$ cat config.mk
export PLATFORM = asap7
export DESIGN_NAME = alu_arbiter
export DESIGN_NICKNAME = d
export VERILOG_FILES = /design/src/rtl/alu_arb_pkg.sv /design/src/rtl/alu_arbiter_rr_pick.sv /design/src/rtl/alu_arbiter.sv
export SDC_FILE = /design/constraint.sdc
export NUM_CORES = 1
export LEC_CHECK = 0
export ABC_AREA = 1
export BUFFER_PORTS_ARGS = -buffer_cell BUFx4_ASAP7_75t_R
export CAP_MARGIN = 5
export CORE_MARGIN = 2
export CORE_UTILIZATION = 49
export CORNER = BC
export CTS_CLUSTER_SIZE = 12
export DETAILED_ROUTE_END_ITERATION = 6
export PLACE_DENSITY = 0.88
export SLEW_MARGIN = 20
export SYNTH_ARGS = -nofsm -noshare
export SYNTH_HDL_FRONTEND = slang
export SYNTH_SLANG_ARGS = --single-unit
$ cat constraint.sdc
# times in ps, capacitances in fF
create_clock -name clk -period 360 [get_ports clk]
set_clock_uncertainty 20 [all_clocks]
set_input_delay 72 -clock clk [delete_from_list [all_inputs] [get_ports clk]]
set_output_delay 72 -clock clk [all_outputs]
set_load 0.5 [all_outputs]
$ cat src/rtl/alu_arb_pkg.sv
// Shared types and opcode decode for the ALU arbiter: FSM states, one-hot opcode
// patterns and the 3-bit ALU operation codes they map to.
package alu_arb_pkg;

  typedef enum logic [1:0] {
    IDLE = 2'd0,
    BUSY = 2'd1,
    RESP = 2'd2
  } state_e;

  localparam logic [5:0] OPC_0 = 6'b000000;
  localparam logic [5:0] OPC_1 = 6'b100000;
  localparam logic [5:0] OPC_2 = 6'b010000;
  localparam logic [5:0] OPC_3 = 6'b001000;
  localparam logic [5:0] OPC_4 = 6'b000100;
  localparam logic [5:0] OPC_5 = 6'b000010;
  localparam logic [5:0] OPC_6 = 6'b000001;

  localparam logic [2:0] OP_0       = 3'b000;
  localparam logic [2:0] OP_1       = 3'b001;
  localparam logic [2:0] OP_2       = 3'b010;
  localparam logic [2:0] OP_3       = 3'b011;
  localparam logic [2:0] OP_4       = 3'b100;
  localparam logic [2:0] OP_5       = 3'b101;
  localparam logic [2:0] OP_6       = 3'b110;
  localparam logic [2:0] OP_ILLEGAL = 3'b111;

  function automatic logic [2:0] op_decode(input logic [5:0] opc);
    case (opc)
      OPC_0:   return OP_0;
      OPC_1:   return OP_1;
      OPC_2:   return OP_2;
      OPC_3:   return OP_3;
      OPC_4:   return OP_4;
      OPC_5:   return OP_5;
      OPC_6:   return OP_6;
      default: return OP_ILLEGAL;
    endcase
  endfunction

endpackage

$ cat src/rtl/alu_arbiter_rr_pick.sv
// Combinational round-robin selector: grants the first set bit of req at or
// above ptr, wrapping modulo N. Returns the one-hot grant and its index.
module rr_pick #(
  parameter int N  = 4,
  parameter int IW = $clog2(N)
) (
  input  logic [N-1:0]  req,
  input  logic [IW-1:0] ptr,
  output logic [N-1:0]  grant,
  output logic [IW-1:0] idx,
  output logic          found
);

  logic [IW-1:0] cand;

  always_comb begin
    // NOTE: every output gets a default before the search so no path leaves it unassigned (no latch).
    grant = '0;
    idx   = '0;
    found = 1'b0;
    cand  = '0;
    for (int i = 0; i < N; i++) begin
      cand = IW'((int'(ptr) + i) % N);
      if (!found && req[cand]) begin
        grant[cand] = 1'b1;
        idx         = cand;
        found       = 1'b1;
      end
    end
  end

endmodule

$ cat src/rtl/alu_arbiter.sv
// Shares one combinational ALU between NUM_REQ requesters with round-robin arbitration.
// Define ALU_ARB_ILLEGAL_OP_EN to answer illegal opcodes directly (rsp_err) instead of issuing them.
module alu_arbiter
  import alu_arb_pkg::*;
#(
  parameter int NUM_REQ = 4,
  parameter int DATA_W  = 32,
  parameter int ALU_LAT = 1
) (
  input  logic                      clk,
  input  logic                      rst_n,
  input  logic [NUM_REQ-1:0]        req_valid,
  output logic [NUM_REQ-1:0]        req_ready,
  input  logic [6*NUM_REQ-1:0]      req_opcode,
  input  logic [DATA_W*NUM_REQ-1:0] req_a,
  input  logic [DATA_W*NUM_REQ-1:0] req_b,
  output logic [2:0]                alu_operation,
  output logic [DATA_W-1:0]         alu_a,
  output logic [DATA_W-1:0]         alu_b,
  input  logic [DATA_W-1:0]         alu_result,
  output logic [NUM_REQ-1:0]        rsp_valid,
  output logic [DATA_W-1:0]         rsp_data,
  output logic                      rsp_err,
  output logic                      busy
);

  localparam int IW = $clog2(NUM_REQ);
  localparam int CW = $clog2(ALU_LAT + 1);

  state_e              state_q, state_d;
  logic [IW-1:0]       rr_ptr_q, rr_ptr_d;
  logic [IW-1:0]       id_q, id_d;
  logic [2:0]          op_q, op_d;
  logic [DATA_W-1:0]   a_q, a_d, b_q, b_d;
  logic [CW-1:0]       cnt_q, cnt_d;
  logic [NUM_REQ-1:0]  rsp_valid_q, rsp_valid_d;
  logic [DATA_W-1:0]   rsp_data_q, rsp_data_d;
  logic                rsp_err_q, rsp_err_d;

  logic [NUM_REQ-1:0]  pick_grant;
  logic [IW-1:0]       pick_idx;
  logic                pick_found;
  logic [5:0]          win_opc;
  logic [2:0]          win_op;

  rr_pick #(.N(NUM_REQ), .IW(IW)) u_pick (
    .req   (req_valid),
    .ptr   (rr_ptr_q),
    .grant (pick_grant),
    .idx   (pick_idx),
    .found (pick_found)
  );

  assign win_opc = req_opcode[int'(pick_idx)*6 +: 6];
  assign win_op  = op_decode(win_opc);

  // Ready is a pure function of the arbitration so the handshake closes in the same cycle.
  assign req_ready = (state_q == IDLE && rst_n) ? pick_grant : '0;

  always_comb begin
    state_d     = state_q;
    rr_ptr_d    = rr_ptr_q;
    id_d        = id_q;
    op_d        = op_q;
    a_d         = a_q;
    b_d         = b_q;
    cnt_d       = cnt_q;
    rsp_valid_d = '0;
    rsp_data_d  = rsp_data_q;
    rsp_err_d   = 1'b0;
    case (state_q)
      IDLE: begin
        if (pick_found) begin
          id_d     = pick_idx;
          rr_ptr_d = (pick_idx == IW'(NUM_REQ - 1)) ? '0 : pick_idx + IW'(1);
`ifdef ALU_ARB_ILLEGAL_OP_EN
          if (win_op == OP_ILLEGAL) begin
            state_d     = RESP;
            rsp_valid_d = pick_grant;
            rsp_data_d  = '0;
            rsp_err_d   = 1'b1;
          end else
`endif
          begin
            op_d    = win_op;
            a_d     = req_a[int'(pick_idx)*DATA_W +: DATA_W];
            b_d     = req_b[int'(pick_idx)*DATA_W +: DATA_W];
            cnt_d   = CW'(ALU_LAT);
            state_d = BUSY;
          end
        end
      end
      BUSY: begin
        cnt_d = cnt_q - CW'(1);
        if (cnt_q == CW'(1)) begin
          state_d           = RESP;
          rsp_data_d        = alu_result;
          rsp_valid_d[id_q] = 1'b1;
        end
      end
      RESP:    state_d = IDLE;
      default: state_d = IDLE;
    endcase
  end

  always_ff @(posedge clk or negedge rst_n) begin
    if (!rst_n) begin
      state_q     <= IDLE;
      rr_ptr_q    <= '0;
      id_q        <= '0;
      op_q        <= OP_0;
      a_q         <= '0;
      b_q         <= '0;
      cnt_q       <= '0;
      rsp_valid_q <= '0;
      rsp_data_q  <= '0;
      rsp_err_q   <= 1'b0;
    end else begin
      // NOTE: non-blocking so every flop samples the pre-edge value of its neighbours.
      state_q     <= state_d;
      rr_ptr_q    <= rr_ptr_d;
      id_q        <= id_d;
      op_q        <= op_d;
      a_q         <= a_d;
      b_q         <= b_d;
      cnt_q       <= cnt_d;
      rsp_valid_q <= rsp_valid_d;
      rsp_data_q  <= rsp_data_d;
      rsp_err_q   <= rsp_err_d;
    end
  end

  assign alu_operation = op_q;
  assign alu_a         = a_q;
  assign alu_b         = b_q;
  assign rsp_valid     = rsp_valid_q;
  assign rsp_data      = rsp_data_q;
  assign rsp_err       = rsp_err_q;
  assign busy          = (state_q != IDLE);

endmodule

# Word-level counts from Yosys, hierarchy flattened
# Cells that the tools add are included.
[op_classes] addsub=5 multipliers=1 n_div=0 n_lt_le_gt_ge=10 n_eq_ne=10 shifts=3 n_mux=40 bitwise_logic=3 reduce_logical=20
[ops] cell="128-bit by 8-bit variable part select with 32-bit output" count=2
[ops] cell="4-bit 2-to-1 mux" count=7
[ops] cell="24-bit by 6-bit variable part select with 6-bit output" count=1
[ops] cell="3-bit one-hot mux with 7 select lines" count=1
[ops] cell="2-bit by 3-bit < comparator with 1-bit output (second input constant)" count=5
[ops] cell="1-bit 2-to-1 mux" count=14
[ops] cell="2-bit 2-to-1 mux" count=7
[ops] cell="4-bit bitwise OR" count=3
[ops] cell="1-bit demux with 2-bit select" count=5
[ops] cell="2-bit by 1-bit >= comparator with 1-bit output (second input constant)" count=5
[ops] cell="1-bit logical AND" count=9
[ops] cell="1-bit binary-select mux with 2-bit select" count=4
[ops] cell="2-bit AND reduction" count=4
[ops] cell="6-bit by 1-bit == test with 1-bit output (second input constant)" count=1
[ops] cell="6-bit by 2-bit == test with 1-bit output (second input constant)" count=1
[ops] cell="6-bit by 3-bit == test with 1-bit output (second input constant)" count=1
[ops] cell="6-bit by 4-bit == test with 1-bit output (second input constant)" count=1
[ops] cell="6-bit by 5-bit == test with 1-bit output (second input constant)" count=1
[ops] cell="6-bit == test (second input constant)" count=1
[ops] cell="6-bit zero test" count=1
[ops] cell="2-bit by 1-bit adder with 2-bit output (second input constant)" count=2
[ops] cell="2-bit adder (second input constant)" count=2
[ops] cell="2-bit by 2-bit multiplier with 4-bit output (second input constant)" count=1
[ops] cell="2-bit != test (second input constant)" count=2
[ops] cell="other kinds (8)" count=11
[word_totals] regBits=110 latch_bits=0 ram_bits=0 mem_bits_ro=0 in_bits=318 out_inout_bits=109 elab_cells=101 memories=0

# Depth between registers and ports, before layout
# Gate-level depths: netlist of the first run.
[depth] ltp_word=16 depth_mapped=19 depth_no_buf=18

# By module
# A second synthesis of the first run with hierarchy kept.
[hier_totals] hier_cells=967 area_unflattened_um2=117.515
[by_module_without_submodules] mod="alu_arbiter" n_inst=1 cells_each=890 area_per_inst_um2=108.883 seq_area_each_um2=41.699
[by_module_without_submodules] mod="rr_pick" n_inst=1 cells_each=77 area_per_inst_um2=8.631 seq_area_each_um2=0.000

# Least setup slack after synthesis of the first run
# No wires, ideal clock.
[synth_timing] kind="reg2out" startpoint="register rr_ptr_q[0]" endpoint="output port req_ready[1]" arrival_time_ps=255.8 required_time_ps=268.0 path_slack_ps=12.2 path_stages_with_launch=13 n_path_buf=4 cell_sequence="DFFASRHQNx1 -> BUFx6f -> BUFx12f -> NAND2x1 -> AOI21x1 -> NOR2x2 -> AND2x2 -> OAI21x1 -> NAND2x2 -> BUFx6f -> BUFx2 -> NOR2x1 -> AND2x2"
[synth_via] elab_chain_cells=13 word_cells_on_any_way=48 cone_classes="add/sub: 3; order compare: 8; mux: 24; bitwise: 3; reduce/logical: 10"
[synth_lines] item="start: declaration" line="alu_arbiter.sv:31" source="logic [IW-1:0] rr_ptr_q, rr_ptr_d;"
[synth_lines] item="start signal: assignment" line="alu_arbiter.sv:121" source="rr_ptr_q <= rr_ptr_d;"
[synth_lines] item="branches (longest 11 deep; another with 2-bit by 3-bit < comparator with 1-bit output)"
[synth_lines] item="4-bit 2-to-1 mux *" line="alu_arbiter_rr_pick.sv:24" source="if (!found && req[cand]) begin"
[synth_lines] item="4-bit 2-to-1 mux *" line="alu_arbiter.sv:58" source="assign req_ready = (state_q == IDLE && rst_n) ? pick_grant : '0;"
[synth_lines] item="end: declaration" line="alu_arbiter.sv:13" source="output logic [NUM_REQ-1:0] req_ready,"
# Every way passes the cells marked *. The select of a mux whose other input is x is not followed.

# Worst setup path after layout of the first run
# Same ends and word-level chain as after synthesis.

==> impl_metrics.ini, run 1 <==
[timing]
fin_crit_sh_pct = 103
finalCriticalPeriod_ps = 370
fin_tns_setup_ps = -36.3
setup-violations-final = 12
hold_violations = 0
final_max_slew_viol_count = 0
fmax_mhz = 2710
setup_ws_ps = -9.52
worstMarginPinSlew_ps = 181
rsz0062_at_grt = true
relSlewSlack_pct = 43.4

[placed_design]
place_area_um2 = 159
io_buffers = 425
place_congestion = 0.607
dp_hpwl_um = 3400

[critical_path]
path_class = reg -> out
worstRegToRegCells = 15
crit_required_ps = 268
crit_path_start_kind = register
worst-path-max-fanout = 6
crit_path_end_kind = primary output
cp_data_arrival_time_ps = 278

[job]
drv.max_cap_violation_count = 0

[floorplanning]
ios = 427
dieArea_um2 = 360
core_area_um2 = 217
placement_rows = 54
fp.dieH_um = 19.0
start_util_pct = 50.6
fp.dieW_um = 19.0

[yosys]
synth.ff_latch_count = 110
synthCells = 812
async_flop_share_pct = 100
ys_types = 28
synth_warnings = 1
ys_seq_area_share_pct = 37.9
synthesis.area_um2 = 110
avgSynthCellArea_um2 = 0.135
synth-main-ff-cell = DFFASRHQNx1

[grt]
grt_usage_pct = 13.6
grt_pass1_wl_um = 6030
grt_max_degree = 110
grt_overflow = 0
grt_pass1_vias = 9474

[final_layout]
final_area_um2 = 164
nFillCells = 1057
antennaDiodeCount = 0
finalNetCount = 1660
drive_gt1_share_pct = 54.5
utilization_pct = 75.7
syn2layout_area_growth_pct = 49.5

[routing]
drtPass1Iterations = 6
via_per_inst = 7.26
ant_nets = 0
finalWirelength_um = 4210
drc = 0
vias = 10600
drt_iter0_markers = 332
m3WireLength_um = 1830
wl_per_cell_um = 2.90
wl_m4_um = 727
wl_m2_um = 1160

[outcome]
outcome = finished, violations left
violations = negative setup slack

[clock_tree]
clockBufferDepth = 2
cts.sinks = 110
clockRootBuffer = BUFx4
clkTransAtPathRegs_ps = 29
cts_tree = built
cts_made_buffers = 9
cts_max_level = 3
clk_latency_ps = 52

[worst_hold_path]
hp-class = in -> async
[critical path: stages, from the launching register on]
cell         delay, ps
DFFASRHQNx1         50
BUFx6f              21
BUFx6f              16
NAND2x1             10
NAND2x1             10
NAND2x1             18
NAND2x2              9
NOR2x1              12
NAND2x1             13
NAND2x2             11
BUFx6f              15
NOR2x2               9
AND2x4              16
BUFx6f              11
[logic make-up (layout without fill, tap and decap cells)]
logic type / after synthesis / count (layout) / synth area share (%)
AOI/OAI and AO/OA: 346 / 346 / 37.3
xor gates and xnor gates: 2 / 2 / 0.292
DFF: 110 / 110 / 37.9
and+or+nand+nor: 152 / 152 / 14.0
buffers and inverters: 200 / 625 / 10.4
other: 2 / 111 / 0.0795
[final cells by class]
class	instances	area (um^2)	area share, %
Tap cell	108	3.15	1.92
Tie cell	111	4.86	2.95
Multi-Input combinational cell	500	57.6	35.0
Clock inverter	5	0.904	0.550
Inverter	134	6.01	3.65
Sequential cell	110	41.7	25.4
Timing Repair Buffer	476	49.0	29.8
Clock buffer	10	1.15	0.701
[cell usage after synthesis (all sizes together) (11+ instances only)]
| master | instances | area (um^2) |
|---|---|---|
| INV | 134 | 5.92 |
| OA21 | 131 | 13.4 |
| DFFASRHQN | 110 | 41.7 |
| NOR2 | 75 | 7.26 |
| BUF | 66 | 5.50 |
| AO221 | 64 | 9.33 |
| OA22 | 64 | 9.33 |
| NAND2 | 41 | 4.17 |
| AO21 | 39 | 3.41 |
| OAI21 | 27 | 3.15 |
| AOI21 | 20 | 2.33 |
| AND3 | 14 | 1.22 |
| AND2 | 11 | 0.962 |
[state kept, by name, indices dropped and copies added (netlist names)]
name	cells
alu_a	32
state_q	2
alu_operation	3
rsp_data	32
id_q	2
rsp_valid	4
rr_ptr_q	2
alu_b	32
cnt_q	1
[per-layer routing]
layer | track usage [%] | up-vias | part of all wire (%)
M3 | 24.6 | 1090 | 43
M4 | 7.88 | 333 | 17
M6 | 0 | 4 | 0.024
M1 | - | 3747 | -
M7 | 0 | - | 0
M5 | 9.49 | 10 | 12
M2 | 25.6 | 5369 | 27
[cells in the final DEF, fill, tap and decap left out, types with 2 or more instances in the layout]
cell	count
TIEHIx1	110
AND3x1	13
NAND3x2	2
NAND2x2	14
CKINVDCx5p33	2
INVx1	131
OA21x2	131
AND2x2	9
INVx3	2
OAI21x1	27
BUFx2	2
BUFx4	431
DFFASRHQNx1	110
BUFx3	31
AND2x4	2
BUFx6f	18
NOR2x2	15
AO221x1	64
NOR3x1	2
BUFx4f	2
OA22x2	64
NAND3x1	7
AOI21x1	20
NAND2x1	27
NOR2x1	60
AO21x1	39
[metrics by stage]
step | instances | hold slack (ps) | setup WS, ps
2_1_floorplan | 921 | 22.9 | 12.2
3_3_place_gp | 1415 | 24.6 | 6.51
3_5_place_dp | 1415 | 26.3 | 3.34
4_1_cts | 1451 | 3.06 | -5.63
5_1_grt | 1454 | 0.869 | -16.4
6_report | 1454 | 2.02 | -9.52
[final timing paths]
path / from / endpoint / slack (ps)
min in group clk: alu_result[23] / rsp_data[23] / 15
max in group asynchronous: rst_n / rsp_data[9] / 217
worst max-delay path: rr_ptr_q[0] / req_ready[1] / -10
worst max register to register: rr_ptr_q[0] / alu_a[29] / -2
worst min register to register: id_q[0] / id_q[0] / 27
worst min-delay path: rst_n / alu_a[0] / 2
[what timing repair did]
| item | in CTS | in global routing |
|---|---|---|
| setup endpoints to repair | 4 | 48 |
| pin swaps | 19 | 7 |
| gates resized for setup | 17 | 4 |
| cloned | 1 | 0 |
| hold buffers | 1 | 0 |
| setup buffers | 19 | 3 |
| hold endpoints to repair | 1 | 0 |
Power of run 1 is left out: the tool's default activity adds up to more than one toggle a clock period on the data nets, which glitch-free logic cannot reach.
==> run 2: changes to the inputs <==
- REMOVE_ABC_BUFFERS: default -> 1
- clock period: 360 -> 391 ps (I/O delays scaled with it)
==> run 2 against run 1 <==
Effect of this change:
- the run now ends clean
- hold slack better by 8.7 ps
- utilization decreased by 0.44 points
- via count decreased by 2.3%
- non-clock buffer count down 9
- clock-buffer cell count shrank 1
- critical path type unchanged
- largest cell class unchanged
==> impl_metrics.ini, run 2 (synthesis gave the netlist of run 1 again) <==
[grt]
grt_pass1_vias = 9283
grt_usage_pct = 12.7
grt_pass1_wl_um = 5680
grt_max_degree = 105
grt_overflow = 0

[critical_path]
worst-path-max-fanout = 8
path_class = reg -> out
max_stage_delay_ps = 47
crit_chain = BUFx6f > BUFx3 > XNOR2x2 > NOR2x1 > OAI21x1 > NOR2x1 > NOR2x1 > NAND2x2 > BUFx6f > NOR2x1 > AND2x2 > BUFx4
crit_path_end_kind = primary output
cp_common_cell = NOR2x1
slowest_stage = DFFASRHQNx1
crit_path_start_kind = register
crit_required_ps = 293
cp_data_arrival_time_ps = 287

[final_layout]
drive_gt1_share_pct = 54.0
mostFrequentLayoutCells = BUFx4, INVx1, OA21x2
final_common_cell = BUFx4
syn2layout_area_growth_pct = 48.6
finalNetCount = 1651
nFillCells = 1069
antennaDiodeCount = 0

[routing]
vias = 10300
drtPass1Iterations = 4
drt_iter0_markers = 304
ant_nets = 0
wl_per_cell_um = 2.75
drc = 0
wl_m4_um = 714
via_per_inst = 7.13
finalWirelength_um = 3980
wl_m2_um = 1140
m3WireLength_um = 1650

[timing]
relSlewSlack_pct = 34.9
rsz0062_at_grt = true
fmax_mhz = 2590
hold_violations = 0
final_max_slew_viol_count = 0
finalCriticalPeriod_ps = 385
setup_ws_ps = 5.62
fin_crit_sh_pct = 98.6
worstMarginPinSlew_ps = 208
setup-violations-final = 0

[floorplanning]
start_util_pct = 50.6
ios = 427
core_area_um2 = 217
fp.dieH_um = 19.0
placement_rows = 54
dieArea_um2 = 360
fp.dieW_um = 19.0

[placed_design]
io_buffers = 425
place_congestion = 0.592
pre_cts_ws_ps = 15.9
dp_hpwl_um = 3170

[job]
drv.max_cap_violation_count = 0

[clock_tree]
clockBufferDepth = 2
clk_latency_ps = 52
cts.sinks = 110
cts_tree = built
cts_max_level = 3
clockRootBuffer = BUFx4
cts_made_buffers = 9
clkTransAtPathRegs_ps = 28

[worst_hold_path]
hp-class = in -> async

[outcome]
outcome = finished, final reports clean
## run 2: cell count changes in the layout (fill, tap and decap cells not counted), sizes merged
cell | before | now
INV | 137 | 136
CKINVDC | 2 | 5
BUF | 486 | 476
## run 2: what timing repair did
action | 4_1_cts | 5_1_grt
resized for setup | 3 | 11
endpoints found under the setup margin | 3 | 3
endpoints found under the hold margin | 4 | 0
hold buffers | 1 | 0
pin swaps | 3 | 15
setup buffers | 7 | 14
## run 2: final cells by class
type                       instances  area (um^2)  area share, %
multi-input combinational        500         57.1           35.0
tie                              111         4.86           2.97
sequential                       110         41.7           25.5
timing repair buffer             467         47.9           29.3
clock inverter                     7         1.84           1.12
tap                              108         3.15           1.93
clock buffer                       9        0.919          0.562
inverter                         134         5.96           3.65
## run 2: worst max-delay path: cells and delay by family (launching register included)
kind	cells	cell delay, ps
buf+inv	4	67
simple gates	6	74
xor+xnor	1	33
flops	1	47
compound gates	1	11
## run 2: final timing paths
path                       depth (start not counted)           start  slack [ps]            to
max                                               12     rr_ptr_q[0]           6  req_ready[1]
min                                                2           rst_n          11      alu_a[5]
max reg2reg                                       15     rr_ptr_q[0]          17     alu_a[19]
min reg2reg                                        1         id_q[0]          26       id_q[0]
max in group asynchronous                          3           rst_n         248      alu_a[8]
min in group clk                                   2  alu_result[16]          19  rsp_data[16]
## run 2: metrics by stage
stage,hold WS (ps),instance area (um^2),utilization [%],setup TNS (ps),instances
4_1_cts,11.0,162,74.4,0,1432
2_1_floorplan,23.0,109,-,-12844,855
3_3_place_gp,24.5,158,72.7,0,1408
3_5_place_dp,24.6,158,72.7,0,1408
5_1_grt,8.20,163,75.2,-4.60,1446
6_report,10.7,163,75.2,0,1446
## run 2: per-layer routing
layer,part of all wire (%),GRT usage (%)
M7,0,0
M6,0,0
M5,12,9.18
M4,18,8.23
M3,41,22.0
M2,29,24.2
Power of run 2 is left out for the same reason.
